<file path="src/rtl/twos_to_sign_bcd.sv">
// Signed two's-complement to sign/magnitude/BCD converter, one double-dabble step per clock.
// Optional leading-zero blank mask enabled by defining TWOS_TO_SIGN_BCD_BLANK_EN.
module twos_to_sign_bcd #(
   parameter int W      = 7,
   parameter int DIGITS = 3
) (
   input  logic                  clk,
   input  logic                  rst,
   input  logic                  in_valid,
   output logic                  in_ready,
   input  logic [W-1:0]          in_data,
   output logic                  out_valid,
   input  logic                  out_ready,
   output logic                  sign,
   output logic [W-1:0]          mag,
   output logic [4*DIGITS-1:0]   bcd,
   output logic [DIGITS-1:0]     blank
);

   localparam int SW = 4*DIGITS + W;
   localparam int CW = $clog2(W+1);

   typedef enum logic [1:0] {
      IDLE,
      CONVERT,
      DONE
   } state_t;

   state_t         state;
   state_t         state_nxt;
   logic [SW-1:0]  sr;
   logic [SW-1:0]  sr_adj;
   logic [SW-1:0]  sr_nxt;
   logic [CW-1:0]  cnt;
   logic [W-1:0]   mag_in;
   logic           accept;
   logic           last;

   assign in_ready  = (state == IDLE);
   assign out_valid = (state == DONE);
   assign accept    = in_valid & in_ready;
   assign last      = (state == CONVERT) && (cnt == CW'(1));

   // read as unsigned, so the most negative operand maps to 2^(W-1)
   assign mag_in = in_data[W-1] ? (~in_data + W'(1)) : in_data;

   always_comb begin
      sr_adj = sr;
      for (int i = 0; i < DIGITS; i++) begin
         if (sr[W+4*i +: 4] >= 4'd5)
            sr_adj[W+4*i +: 4] = sr[W+4*i +: 4] + 4'd3;
      end
      sr_nxt = sr_adj << 1;
   end

   always_ff @(posedge clk) begin
      if (rst)
         state <= IDLE;
      else
         state <= state_nxt;
   end

   always_comb begin
      state_nxt = state;
      unique case (state)
         IDLE:    if (in_valid) state_nxt = CONVERT;
         CONVERT: if (last)     state_nxt = DONE;
         DONE:    if (out_ready) state_nxt = IDLE;
         default: state_nxt = IDLE;
      endcase
   end

   always_ff @(posedge clk) begin
      if (rst) begin
         sr   <= '0;
         cnt  <= '0;
         sign <= 1'b0;
         mag  <= '0;
         bcd  <= '0;
      end else if (accept) begin
         sign <= in_data[W-1];
         mag  <= mag_in;
         sr   <= {{(4*DIGITS){1'b0}}, mag_in};
         cnt  <= CW'(W);
      end else if (state == CONVERT) begin
         sr  <= sr_nxt;
         cnt <= cnt - CW'(1);
         if (last)
            bcd <= sr_nxt[SW-1:W];
      end
   end

`ifdef TWOS_TO_SIGN_BCD_BLANK_EN
   logic [DIGITS-1:0] blank_nxt;
   logic              hi_zero;

   // a digit blanks only while every digit above it is zero too
   always_comb begin
      blank_nxt = '0;
      hi_zero   = 1'b1;
      for (int i = DIGITS-1; i > 0; i--) begin
         hi_zero      = hi_zero & (sr_nxt[W+4*i +: 4] == 4'd0);
         blank_nxt[i] = hi_zero;
      end
   end

   always_ff @(posedge clk) begin
      if (rst)
         blank <= '0;
      else if (last)
         blank <= blank_nxt;
   end
`else
   assign blank = '0;
`endif

endmodule

</file>
<file path="config.mk">
export PLATFORM = asap7
export DESIGN_NAME = twos_to_sign_bcd
export DESIGN_NICKNAME = d
export VERILOG_FILES = /design/src/rtl/twos_to_sign_bcd.sv
export SDC_FILE = /design/constraint.sdc
export NUM_CORES = 1
export LEC_CHECK = 0
export ABC_AREA = 1
export BUFFER_PORTS_ARGS = -buffer_cell BUFx2_ASAP7_75t_R
export CORE_ASPECT_RATIO = 1.2
export CORE_UTILIZATION = 30
export CORNER = BC
export CTS_CLUSTER_SIZE = 20
export DETAILED_ROUTE_END_ITERATION = 8
export GPL_TIMING_DRIVEN = 0
export PLACE_DENSITY = 0.55
export SETUP_SLACK_MARGIN = 30.0
export SYNTH_ARGS = -nofsm -noshare
export SYNTH_HDL_FRONTEND = slang
export SYNTH_SLANG_ARGS = --single-unit
</file>
<file path="constraint.sdc">
# times in ps, capacitances in fF
create_clock -name clk -period 445 [get_ports clk]
set_input_delay 44.5 -clock clk [delete_from_list [all_inputs] [get_ports clk]]
set_output_delay 44.5 -clock clk [all_outputs]
set_load 1 [all_outputs]
</file>
# == Word level (Yosys, flattened, before mapping) ==
# Cells that the tools add are included.
# W data, S select, Z words.
# totals
reg_bits,44
input_bits,11
wordCells,42
# op_classes
n_addsub,5
order_cmp,3
n_eq_ne,6
mux,12
bitwise_logic,3
n_reduce_logical,6
# op_table
cell,count
$mux W7,3
$ge A4 B3 Y1 const B,3
$mux W3,3
$add A4 B2 Y4 const B,2
$mux W4,2
$add A7 B1 Y7 const B,1
$not A7 Y7,1
$mux W2,3
$pmux W2 S3,1
$reduce_and A3 Y1,2
$ne A2 B2 Y1 const B,2
$add A3 B2 Y3 const B,1
$eq A3 B1 Y1 const B,1
$sub A3 B1 Y3 const B,1
$eq A2 B1 Y1 const B,1
$eq A2 B2 Y1 const B,1
$logic_not A2 Y1,1
$ne A2 B1 Y1 const B,1
$reduce_bool A2 Y1,1
$reduce_or A2 Y1,1
$and A1 B1 Y1,1
$logic_and A1 B1 Y1,1
$not A1 Y1,1

# == Depth between registers and ports, before layout ==
# Gate-level depths: netlist of the first run.
# depth
depth_word,4
depth_mapped,8
mapped_depth_nobuf,7

# == Worst setup path before layout of the first run ==
# Ideal clock, no wire load.
# synth_timing
path_kind,flip-flop to flip-flop
from,register state[1]
to,register bcd[11]
t_arrival_ps,140.9
required_ps,429.9
path_slack_ps,289.0
stages_incl_launch_ff,9
n_path_buf,1
period_less_slack_ps,156.0
path_cell_list,DFFHQNx1 -> INVx2 -> NOR2x2 -> INVx4 -> NOR2x2 -> INVx2 -> BUFx6f -> AO21x1 -> AOI21x1
# synth_between
elab_chain_cells,4
# synth_rtl
item,line,text
from (decl),29,state_t state;
from (signal assigned),60,state <= state_nxt;
$logic_not A2 Y1,39,assign in_ready = (state == IDLE);
$and A1 B1 Y1,41,assign accept = in_valid & in_ready;
$not A1 Y1 (no source line),--,
$reduce_and A3 Y1 (no source line) (*),--,
to (signal assigned),89,bcd <= sr_nxt[SW-1:W];
to (decl),16,"output logic [4*DIGITS-1:0] bcd,"
# Every way passes the cells marked *; elsewhere a longest branch is shown, timed or not.
# A chain may end at the register's enable or synchronous reset.

# == Final worst setup path of the first run ==
# layout_timing
from,register state[0]
to,output port out_valid
# layout_between
elab_chain_cells,1
# layout_rtl
item,line,text
$eq A2 B2 Y1,40,assign out_valid = (state == DONE);
to (decl),12,"output logic out_valid,"
# No other way between the ends.

==> run summary, run 1 <==
CTS Sinks: 44
n_diodes: 0
layout filler cell count: 552
cell family with most CP delay: flip-flops
final hold viol count: 0
CP peak stage delay: 53 ps
Tot GR Track Use: 4.76%
largest net degree at the start of global routing: 16
synthesis-to-finish area growth: 18.9%
Ports: 36
fmax: 5.48 GHz
Worst-Skew Late Latency: 44 ps
area of placed instances: 37.5 sq um
Post-Syn Area: 32.8 sq um
DP HPWL: 450 microns
Routed Antenna Nets: 0
syn_area_per_cell: 0.123 sq um
Pwr Density: 10,400 nW/um^2
core area: 108 sq um
Buffers on Ports: 30
crit path time final: 183 ps
fin crit share: 41.0%
fin. max-slew vios: 0
hold_sp: rst
final setup vio count: 0
slew margin rel.: 86.5%
worst vdd ir: 4.13 mV
Post-CTS Hold Buffers: 0
post-synthesis cell count: 266
Clock transition at path regs: 21 ps
clock skew: 3.07 ps
final instance area: 39.0 sq um
Initial Util: 30.4%
first-pass GRT wire length: 954 microns
Via density: 5.53
min-delay worst type: input pin to flip-flop
fraction of layout cells with a size suffix above 1: 28.8%
Final nets: 316
Rows: 42
RR Startpoint: state[1]
Iter 0 DRT Violations: 43
reg2reg end: bcd[7]
WHS Path Cells: 3
die area: 155 sq um
Worst Setup End Kind: output port
CTS HTree Levels: 2
vias in the first global route: 2,129
sequential element share of the synthesized area: 39.1%
gp weighted congestion: 0.534
cts bufs inserted: 5
Root Buffer: BUFx4
Initial DRT Pass Iterations: 2
setup TNS: 0 ps
worst-margin pin slew: 43.2 ps
DRC: 0
postcts setup bufs: 0
WP data required: 401 ps
worst-path cell chain: INVx1 > NOR2x1 > BUFx2
Min Hold Slack: 26.5 ps
status: complete, no violations
peak fanout along the critical path: 4
routed len/inst: 1.51 microns
Die Wd: 11.5 microns
critical path start-end classification: flip-flop to output port
GRT overflow: 0
reg-to-reg slack, setup: 278 ps
Yosys reg bits: 44
Setup crit start kind: flip-flop
WL final: 588 microns
clock buffer depth: 2
CTS tree: done
RSZ-0062 raised after global routing: no
buffer and inverter count on the worst path: 2
Synthesis Warnings: 1
critical path's slowest cell: DFFHQNx1
post-layout util: 36.2%
post_cts resized: 0
Yosys cell types: 25
Worst EP arrival: 138 ps
vias: 2,158
leak pwr: 23.3 nW
Worst Hold Path EP: bcd[2]
Die H: 13.4 microns
Worst Reg-to-Reg Cells: 8
Max Cap Violations: 0
[worst register-to-register path, stage delays in order, from the launching register on]
cell      delay [ps]
DFFHQNx1          53
INVx2             11
NOR2x2            13
INVx4             11
NOR2x2            15
INVx2             10
BUFx6f            17
AO21x1            19
AOI21x1            9
[final cells by class]
cell class | instances | area [sq um] | area share (%)
multi-input cells | 158 | 16.5 | 42.2
plain buffers | 14 | 1.21 | 3.10
repair buffers | 30 | 2.19 | 5.61
flip-flops and latches | 44 | 12.8 | 32.9
tie cells | 3 | 0.131 | 0.337
well taps | 84 | 2.45 | 6.28
clock inverters | 1 | 0.102 | 0.262
inverters | 49 | 2.23 | 5.72
clock buffers | 7 | 1.39 | 3.55
[report_power, final]
part	switching [mW]	internal [mW]	total [mW]
combinational	0.0489	0.0378	0.0867
clock	0.0553	0.0885	0.144
sequential	0.00811	0.166	0.174
[state kept, by name, summed over array words and instances (netlist names)]
register	cells
bcd	12
cnt	3
mag	7
sign	1
sr	19
state	2
[cells by family after synthesis]
logic type | Yosys count | share of synthesized area, %
AND/OR/NAND/NOR | 53 | 16.0
buffers and inverters | 63 | 10.5
flip-flops | 44 | 39.1
AO/OA/AOI/OAI | 99 | 31.3
other | 1 | 0.133
XOR/XNOR | 6 | 2.94
[cell usage in the layout (no fill, tap or decap), types with 4 or more instances in the layout]
cell      instances
INVx1            45
AO21x1           44
DFFHQNx1         44
BUFx2            39
AOI21x1          36
NAND2x1          19
NOR2x1           13
OA21x2           10
AND2x2            9
XOR2x2            6
BUFx4             5
NOR2x2            4
OAI21x1           4
[stage by stage]
stage / power, mW / worst slack (ps) / instances
2_1_floorplan: 0.252 / 289 / 268
3_3_place_gp: 0.267 / 270 / 382
3_5_place_dp: 0.267 / 270 / 382
4_1_cts: 0.408 / 261 / 390
5_1_grt: 0.415 / 256 / 390
6_report: 0.404 / 262 / 390
[metal layers]
metal  track usage, %  part of all wire (%)  wire, microns  up-vias
M1                  -                     -              -      918
M2               10.3                    43            251     1143
M3               9.87                    48            283       81
M4               1.66                   6.6             39       16
M5               1.18                   2.2             13        0
M6                  0                     0              0        0
M7                  0                     0              0        -
[worst max-delay path by stage]
stage / start / endpoint / cells after the start
3_3_place_gp: in_valid / sr[18] / 7
2_1_floorplan: state[1] / bcd[11] / 8
4_1_cts: state[0] / out_valid / 3
6_report: state[0] / out_valid / 3
3_5_place_dp: in_valid / sr[16] / 7
5_1_grt: state[0] / out_valid / 3
[cell usage after synthesis, drive strengths merged]
| cell type | instances | area share [%] |
|---|---|---|
| AND2 | 10 | 2.8 |
| AND3 | 4 | 1.4 |
| AO21 | 44 | 12 |
| AO22 | 1 | 0.40 |
| AOI21 | 36 | 13 |
| AOI22 | 1 | 0.44 |
| BUF | 14 | 3.7 |
| DFFHQN | 44 | 39 |
| INV | 49 | 6.8 |
| NAND2 | 20 | 5.5 |
| NAND3 | 2 | 0.98 |
| NOR2 | 17 | 5.2 |
| OA21 | 10 | 3.1 |
| OAI21 | 4 | 1.4 |
| OAI22 | 3 | 1.3 |
| TIELO | 1 | 0.13 |
| XOR2 | 6 | 2.9 |
Note: power is estimated with default switching activity, not from simulation.
==> run 2: changes to the inputs <==
==> constraint.sdc (replaced) <==
# times in ps, capacitances in fF
create_clock -name clk -period 180 [get_ports clk]
set_input_delay 18 -clock clk [delete_from_list [all_inputs] [get_ports clk]]
set_output_delay 18 -clock clk [all_outputs]
set_load 1 [all_outputs]
==> run 2 against run 1 <==
Compared with the run above: utilization grew 2.3 points; critical endpoint is now in_ready; via count grew 3.6%; sequential cell count unchanged; sequential share of layout area fell by 1.9 points; die area unchanged; wire length grew 5.8%; combinational power rose to 2.9 times the previous value; final area increased by 6.4%; clock skew is 0.79 ps lower; critical path type unchanged; worst hold slack lost 23 ps; worst setup slack got worse by 240 ps.
==> run summary, run 2 (same netlist as run 1, synthesis figures left out) <==
fmax: 6.32 GHz
leak pwr: 26.7 nW (was 23.3 nW)
gp weighted congestion: 0.527 (was 0.534)
DRC: 0 (unchanged)
GRT overflow: 0 (unchanged)
min-delay worst type: input pin to flip-flop (unchanged)
peak fanout along the critical path: 4 (unchanged)
slew margin rel.: 86.8% (was 86.5%)
setup TNS: 0 ps (unchanged)
Final nets: 337 (was 316)
routed len/inst: 1.51 microns (about the same)
final instance area: 41.5 sq um (was 39.0 sq um)
n_diodes: 0 (unchanged)
vias in the first global route: 2,216 (was 2,129)
worst-margin pin slew: 42.3 ps (was 43.2 ps)
RSZ-0062 raised after global routing: yes (was no)
Min Hold Slack: 3.62 ps (was 26.5 ps)
area of placed instances: 37.5 sq um (about the same)
fin crit share: 87.9%
CP peak stage delay: 53 ps (about the same)
Worst Setup End Kind: output port (unchanged)
synthesis-to-finish area growth: 26.5% (was 18.9%)
clock skew: 2.29 ps (was 3.07 ps)
Die Wd: 11.5 microns (unchanged)
CTS HTree Levels: 2 (unchanged)
WP data required: 162 ps (was 401 ps)
status: complete, no violations (unchanged)
worst vdd ir: 5.96 mV (was 4.13 mV)
Iter 0 DRT Violations: 45 (was 43)
Pwr Density: 22,200 nW/um^2 (was 10,400 nW/um^2)
vias: 2,236 (was 2,158)
Tot GR Track Use: 5.17% (was 4.76%)
WL final: 622 microns (was 588 microns)
fin cells: 411 (was 390)
CTS Sinks: 44 (unchanged)
Via density: 5.44 (was 5.53)
post-layout util: 38.5% (was 36.2%)
total power: 923 uW (was 404 uW)
Setup crit start kind: flip-flop (unchanged)
Worst-Skew Late Latency: 42 ps (was 44 ps)
largest net degree at the start of global routing: 14 (was 16)
final setup vio count: 0 (unchanged)
commonest non-fill, non-tap cells in the layout: INVx1, AO21x1, DFFHQNx1 (unchanged)
register with the highest flop count: sr (unchanged)
Routed Antenna Nets: 0 (unchanged)
Initial DRT Pass Iterations: 3 (was 2)
clock buffer depth: 2 (unchanged)
Worst EP arrival: 140 ps (was 138 ps)
dpl ws: 13.6 ps (was 270 ps)
commonest non-fill, non-tap cell in the layout: INVx1 (unchanged)
fin worst setup slack: 21.8 ps (was 262 ps)
DP HPWL: 439 microns (was 450 microns)
Rows: 42 (unchanged)
Ports: 36 (unchanged)
Buffers on Ports: 30 (unchanged)
largest registers: sr (19), bcd (12), mag (7) (unchanged)
critical path's slowest cell: DFFHQNx2 (was DFFHQNx1)
fraction of layout cells with a size suffix above 1: 35.8% (was 28.8%)
crit path time final: 158 ps
CTS tree: done (unchanged)
Max Cap Violations: 0 (unchanged)
cts bufs inserted: 5 (unchanged)
Die H: 13.4 microns (unchanged)
fin. max-slew vios: 0 (unchanged)
Initial Util: 30.4% (unchanged)
Root Buffer: BUFx4 (unchanged)
Clock transition at path regs: 19 ps (was 21 ps)
core area: 108 sq um (unchanged)
final hold viol count: 0 (unchanged)
critical path start-end classification: flip-flop to output port (unchanged)
max reg flops: 19 (unchanged)
DP Cell Count: 382 (unchanged)
die area: 155 sq um (unchanged)
first-pass GRT wire length: 1.04 mm (was 954 microns)
worst-path cell chain: BUFx3 > AND2x4 > BUFx6f (was INVx1 > NOR2x1 > BUFx2)
==> run 2: changes by cell type in the layout (fill, tap and decap cells not counted), sizes merged <==
cell / change
BUF: +21
==> run 2: worst max-delay path, delay by kind of cell, from the launching register on <==
kind          cells  cell delay (ps)
flops             1               53
buf+inv           2               31
simple gates      1               15
==> run 2: worst paths after layout <==
check | startpoint | endpoint | slack, ps | cells after the start
worst min-delay path | in_data[0] | mag[0] | 4 | 3
worst min register to register | mag[1] | mag[1] | 36 | 1
worst max-delay path | state[0] | in_ready | 22 | 3
worst max register to register | state[1] | bcd[4] | 26 | 8
==> run 2: final cells by class <==
class,count,area (sq um)
fillers,569,66.3
clock buffers,7,0.816
repair buffers,51,4.74
tie cells,3,0.131
well taps,84,2.45
flip-flops and latches,44,12.9
inverters,49,2.26
multi-input cells,158,16.8
plain buffers,14,1.33
clock inverters,1,0.0729
==> run 2: timing repair <==
action                                  4_1_cts  5_1_grt
gates cloned                                  2        0
resized for setup                            16       18
endpoints found under the hold margin         3        0
pin swaps                                     3        8
hold buffers                                  1        0
setup buffers                                16        2
endpoints found under the setup margin       33       40
==> run 2: per-layer routing <==
layer | GRT usage [%] | vias up | wire, microns | share of wire [%]
M1 | - | 960 | - | -
M2 | 11.7 | 1192 | 266 | 43
M3 | 10.5 | 69 | 309 | 50
M4 | 1.69 | 15 | 36 | 5.8
M5 | 1.18 | 0 | 9 | 1.4
M6 | 0 | 0 | 0 | 0
M7 | 0 | - | 0 | 0
==> run 2: where the power goes <==
part | leakage, nW | switching, mW | internal, mW
Combinational | 18.7 | 0.133 | 0.122
Clock | 0.701 | 0.123 | 0.114
Sequential | 7.26 | 0.0204 | 0.411
Total | 26.7 | 0.276 | 0.647
==> run 3: changes to the inputs <==
--- a/config.mk
+++ b/config.mk
@@ -5,7 +5,6 @@
 export SDC_FILE = /design/constraint.sdc
 export NUM_CORES = 1
 export LEC_CHECK = 0
-export ABC_AREA = 1
 export BUFFER_PORTS_ARGS = -buffer_cell BUFx2_ASAP7_75t_R
 export CORE_ASPECT_RATIO = 1.2
 export CORE_UTILIZATION = 30
@@ -15,6 +14,7 @@
 export GPL_TIMING_DRIVEN = 0
 export PLACE_DENSITY = 0.55
 export SETUP_SLACK_MARGIN = 30.0
+export SKIP_CTS_REPAIR_TIMING = 1
 export SYNTH_ARGS = -nofsm -noshare
 export SYNTH_HDL_FRONTEND = slang
 export SYNTH_SLANG_ARGS = --single-unit
==> run 3 against run 2 <==
Compared with the run above: final area up 0.53%; largest cell class unchanged; global-route usage fell by 0.10 points; worst setup slack worse by 5.1 ps; largest power group unchanged; maximum frequency down 3.1%; sequential share of layout area shrank 0.20 points; worst hold slack got worse by 3.0 ps; clock power fell by 3%; critical endpoint is now bcd[1].
==> run summary, run 3 <==
worst-margin pin slew: 42.8 ps (was 42.3 ps)
leading area contributor after synthesis: DFFHQNx1 (unchanged)
Area contributors post-synth: DFFHQNx1, OA211x2, NAND2x1, AOI21x1, XNOR2x2 (was DFFHQNx1, AOI21x1, AO21x1, INVx1, NAND2x1)
cts bufs inserted: 5 (unchanged)
Pwr Density: 21,600 nW/um^2 (was 22,200 nW/um^2)
min-delay worst type: input pin to flip-flop (unchanged)
die area: 157 sq um (was 155 sq um)
register area: 12.8 sq um (was 12.9 sq um)
Synthesis Warnings: 1 (unchanged)
RSZ-0062 raised after global routing: yes (unchanged)
critical path's slowest cell: DFFHQNx1 (was DFFHQNx2)
Iter 0 DRT Violations: 40 (was 45)
core area: 108 sq um (about the same)
synthesis-to-finish area growth: 25.4% (was 26.5%)
Buffers on Ports: 31 (was 30)
Top FF cell, synth: DFFHQNx1 (unchanged)
Root Buffer: BUFx4 (unchanged)
n_diodes: 0 (unchanged)
area of placed instances: 38.4 sq um (was 37.5 sq um)
fin. max-slew vios: 0 (unchanged)
CTS Sinks: 44 (unchanged)
final hold viol count: 0 (unchanged)
setup TNS: 0 ps (unchanged)
register with the highest flop count: sr (unchanged)
syn_area_per_cell: 0.129 sq um (was 0.123 sq um)
top cell type's share of synthesized area: 38.6% (was 39.1%)
peak fanout along the critical path: 9 (was 4)
Worst-Skew Late Latency: 42 ps (about the same)
Routed Antenna Nets: 0 (unchanged)
fin crit share: 90.7% (was 87.9%)
leak pwr: 27.9 nW (was 26.7 nW)
Die Wd: 11.6 microns (was 11.5 microns)
dpl ws: 8.84 ps (was 13.6 ps)
max reg flops: 19 (unchanged)
layout filler cell count: 567 (was 569)
final instance area: 41.7 sq um (was 41.5 sq um)
fin worst setup slack: 16.7 ps (was 21.8 ps)
Die H: 13.5 microns (was 13.4 microns)
vias in the first global route: 2,178 (was 2,216)
Min Hold Slack: 0.611 ps (was 3.62 ps)
WL final: 660 microns (was 622 microns)
area occupied by multi-input gates: 17.4 sq um (was 16.8 sq um)
final setup vio count: 0 (unchanged)
largest registers: sr (19), bcd (12), mag (7) (unchanged)
Yosys reg bits: 44 (unchanged)
routed len/inst: 1.65 microns (was 1.51 microns)
DRC: 0 (unchanged)
post-synthesis cell count: 258 (was 266)
Final nets: 328 (was 337)
Yosys cell types: 31 (was 25)
GRT overflow: 0 (unchanged)
clock skew: 2.11 ps (was 2.29 ps)
Via density: 5.84 (was 5.44)
most numerous cell in the Yosys netlist: DFFHQNx1 (was INVx1)
commonest non-fill, non-tap cells in the layout: DFFHQNx1, BUFx2, INVx1 (was INVx1, AO21x1, DFFHQNx1)
slew margin rel.: 86.6% (was 86.8%)
Initial Util: 30.7% (was 30.4%)
Setup crit start kind: flip-flop (unchanged)
Tot GR Track Use: 5.07% (was 5.17%)
worst-path cell chain: INVx1 > OR5x1 > BUFx6f > BUFx12f > AO21x1 > AOI21x1 (was BUFx3 > AND2x4 > BUFx6f)
crit path time final: 163 ps (was 158 ps)
fraction of layout cells with a size suffix above 1: 45.1% (was 35.8%)
Ports: 36 (unchanged)
CTS tree: done (unchanged)
Max Cap Violations: 0 (unchanged)
Post-Syn Area: 33.2 sq um (was 32.8 sq um)
WP data required: 214 ps (was 162 ps)
Initial DRT Pass Iterations: 2 (was 3)
worst vdd ir: 5.32 mV (was 5.96 mV)
CTS HTree Levels: 2 (unchanged)
CP peak stage delay: 47 ps (was 53 ps)
status: complete, no violations (unchanged)
Worst EP arrival: 197 ps (was 140 ps)
critical path start-end classification: flip-flop to flip-flop (was flip-flop to output port)
fmax: 6.12 GHz (was 6.32 GHz)
vias: 2,342 (was 2,236)
commonest non-fill, non-tap cell in the layout: DFFHQNx1 (was INVx1)
Clock transition at path regs: 18 ps (was 19 ps)
largest net degree at the start of global routing: 13 (was 14)
DP HPWL: 469 microns (was 439 microns)
first-pass GRT wire length: 1.02 mm (was 1.04 mm)
clock buffer depth: 2 (unchanged)
sequential element share of the synthesized area: 38.6% (was 39.1%)
Rows: 42 (unchanged)
gp weighted congestion: 0.509 (was 0.527)
commonest cells in the synthesized netlist: DFFHQNx1, INVx1, NAND2x1, OA211x2, AO21x1 (was INVx1, AO21x1, DFFHQNx1, AOI21x1, NAND2x1)
Worst Setup End Kind: flip-flop (was output port)
fraction of registers with async set or reset after synthesis: 0% (unchanged)
[run 3: cell count changes in the layout (fill, tap and decap cells not counted), moves of 5 or more]
cell,before,now
AO21x1,44,18
OA211x2,0,23
AOI21x1,36,14
INVx1,45,33
OR2x2,0,10
XNOR2x2,0,10
NAND2x1,15,24
OR3x1,0,8
BUFx6f,15,9
XOR2x2,6,0
AND2x2,9,4
NAND2x2,5,0
NOR2x1,11,6
NOR2x2,6,1
[run 3: critical path, delay by kind of cell (launching register included)]
family	cells	cell delay, ps
flip-flops	1	47
buffers and inverters	3	44
AND/OR/NAND/NOR	1	36
AO/OA/AOI/OAI	2	26
[run 3: power breakdown]
| group | total, mW | switching, mW | internal [mW] |
|---|---|---|---|
| clock | 0.229 | 0.118 | 0.111 |
| sequential | 0.432 | 0.0220 | 0.410 |
| combinational | 0.238 | 0.108 | 0.130 |
[run 3: cell type report]
type,instances,share of cell area [%]
inverters,35,3.78
clock buffers,7,1.96
repair buffers,50,10.1
multi-input cells,159,41.8
tie cells,3,0.315
plain buffers,19,5.39
flip-flops and latches,44,30.8
well taps,84,5.88
[run 3: metal layers]
metal	global-route usage (%)	vias up	wire [microns]
M1	-	980	-
M2	11.3	1255	282
M3	10.1	87	319
M4	2.06	20	42
M5	1.27	0	15
M6	0	0	0
M7	0	-	0
[run 3: per-stage QoR]
stage               utilization (%)  std cells  power, mW
floorplan                         -        260      0.613
global placement               35.4        375      0.654
detailed placement             35.4        375      0.655
CTS                            36.2        382      0.875
global route                   38.5        401      0.927
finish                         38.5        401      0.900
[run 3: cells by family (layout without fill, tap and decap cells)]
| logic type | after synthesis | count (layout) | share of synthesized area (%) |
|---|---|---|---|
| AO/OA/AOI/OAI | 76 | 76 | 26.3 |
| XOR/XNOR | 10 | 10 | 4.82 |
| other | 1 | 3 | 0.132 |
| flip-flops | 44 | 44 | 38.6 |
| AND/OR/NAND/NOR | 73 | 73 | 20.2 |
| buffers and inverters | 54 | 111 | 9.96 |
[run 3: final timing paths]
kind	start	to	slack, ps	cells after the start
setup / recovery	cnt[1]	bcd[1]	17	6
hold / removal	in_data[5]	sr[5]	0.6	4
setup reg to reg	cnt[1]	bcd[1]	17	6
hold reg to reg	mag[2]	mag[2]	36	1
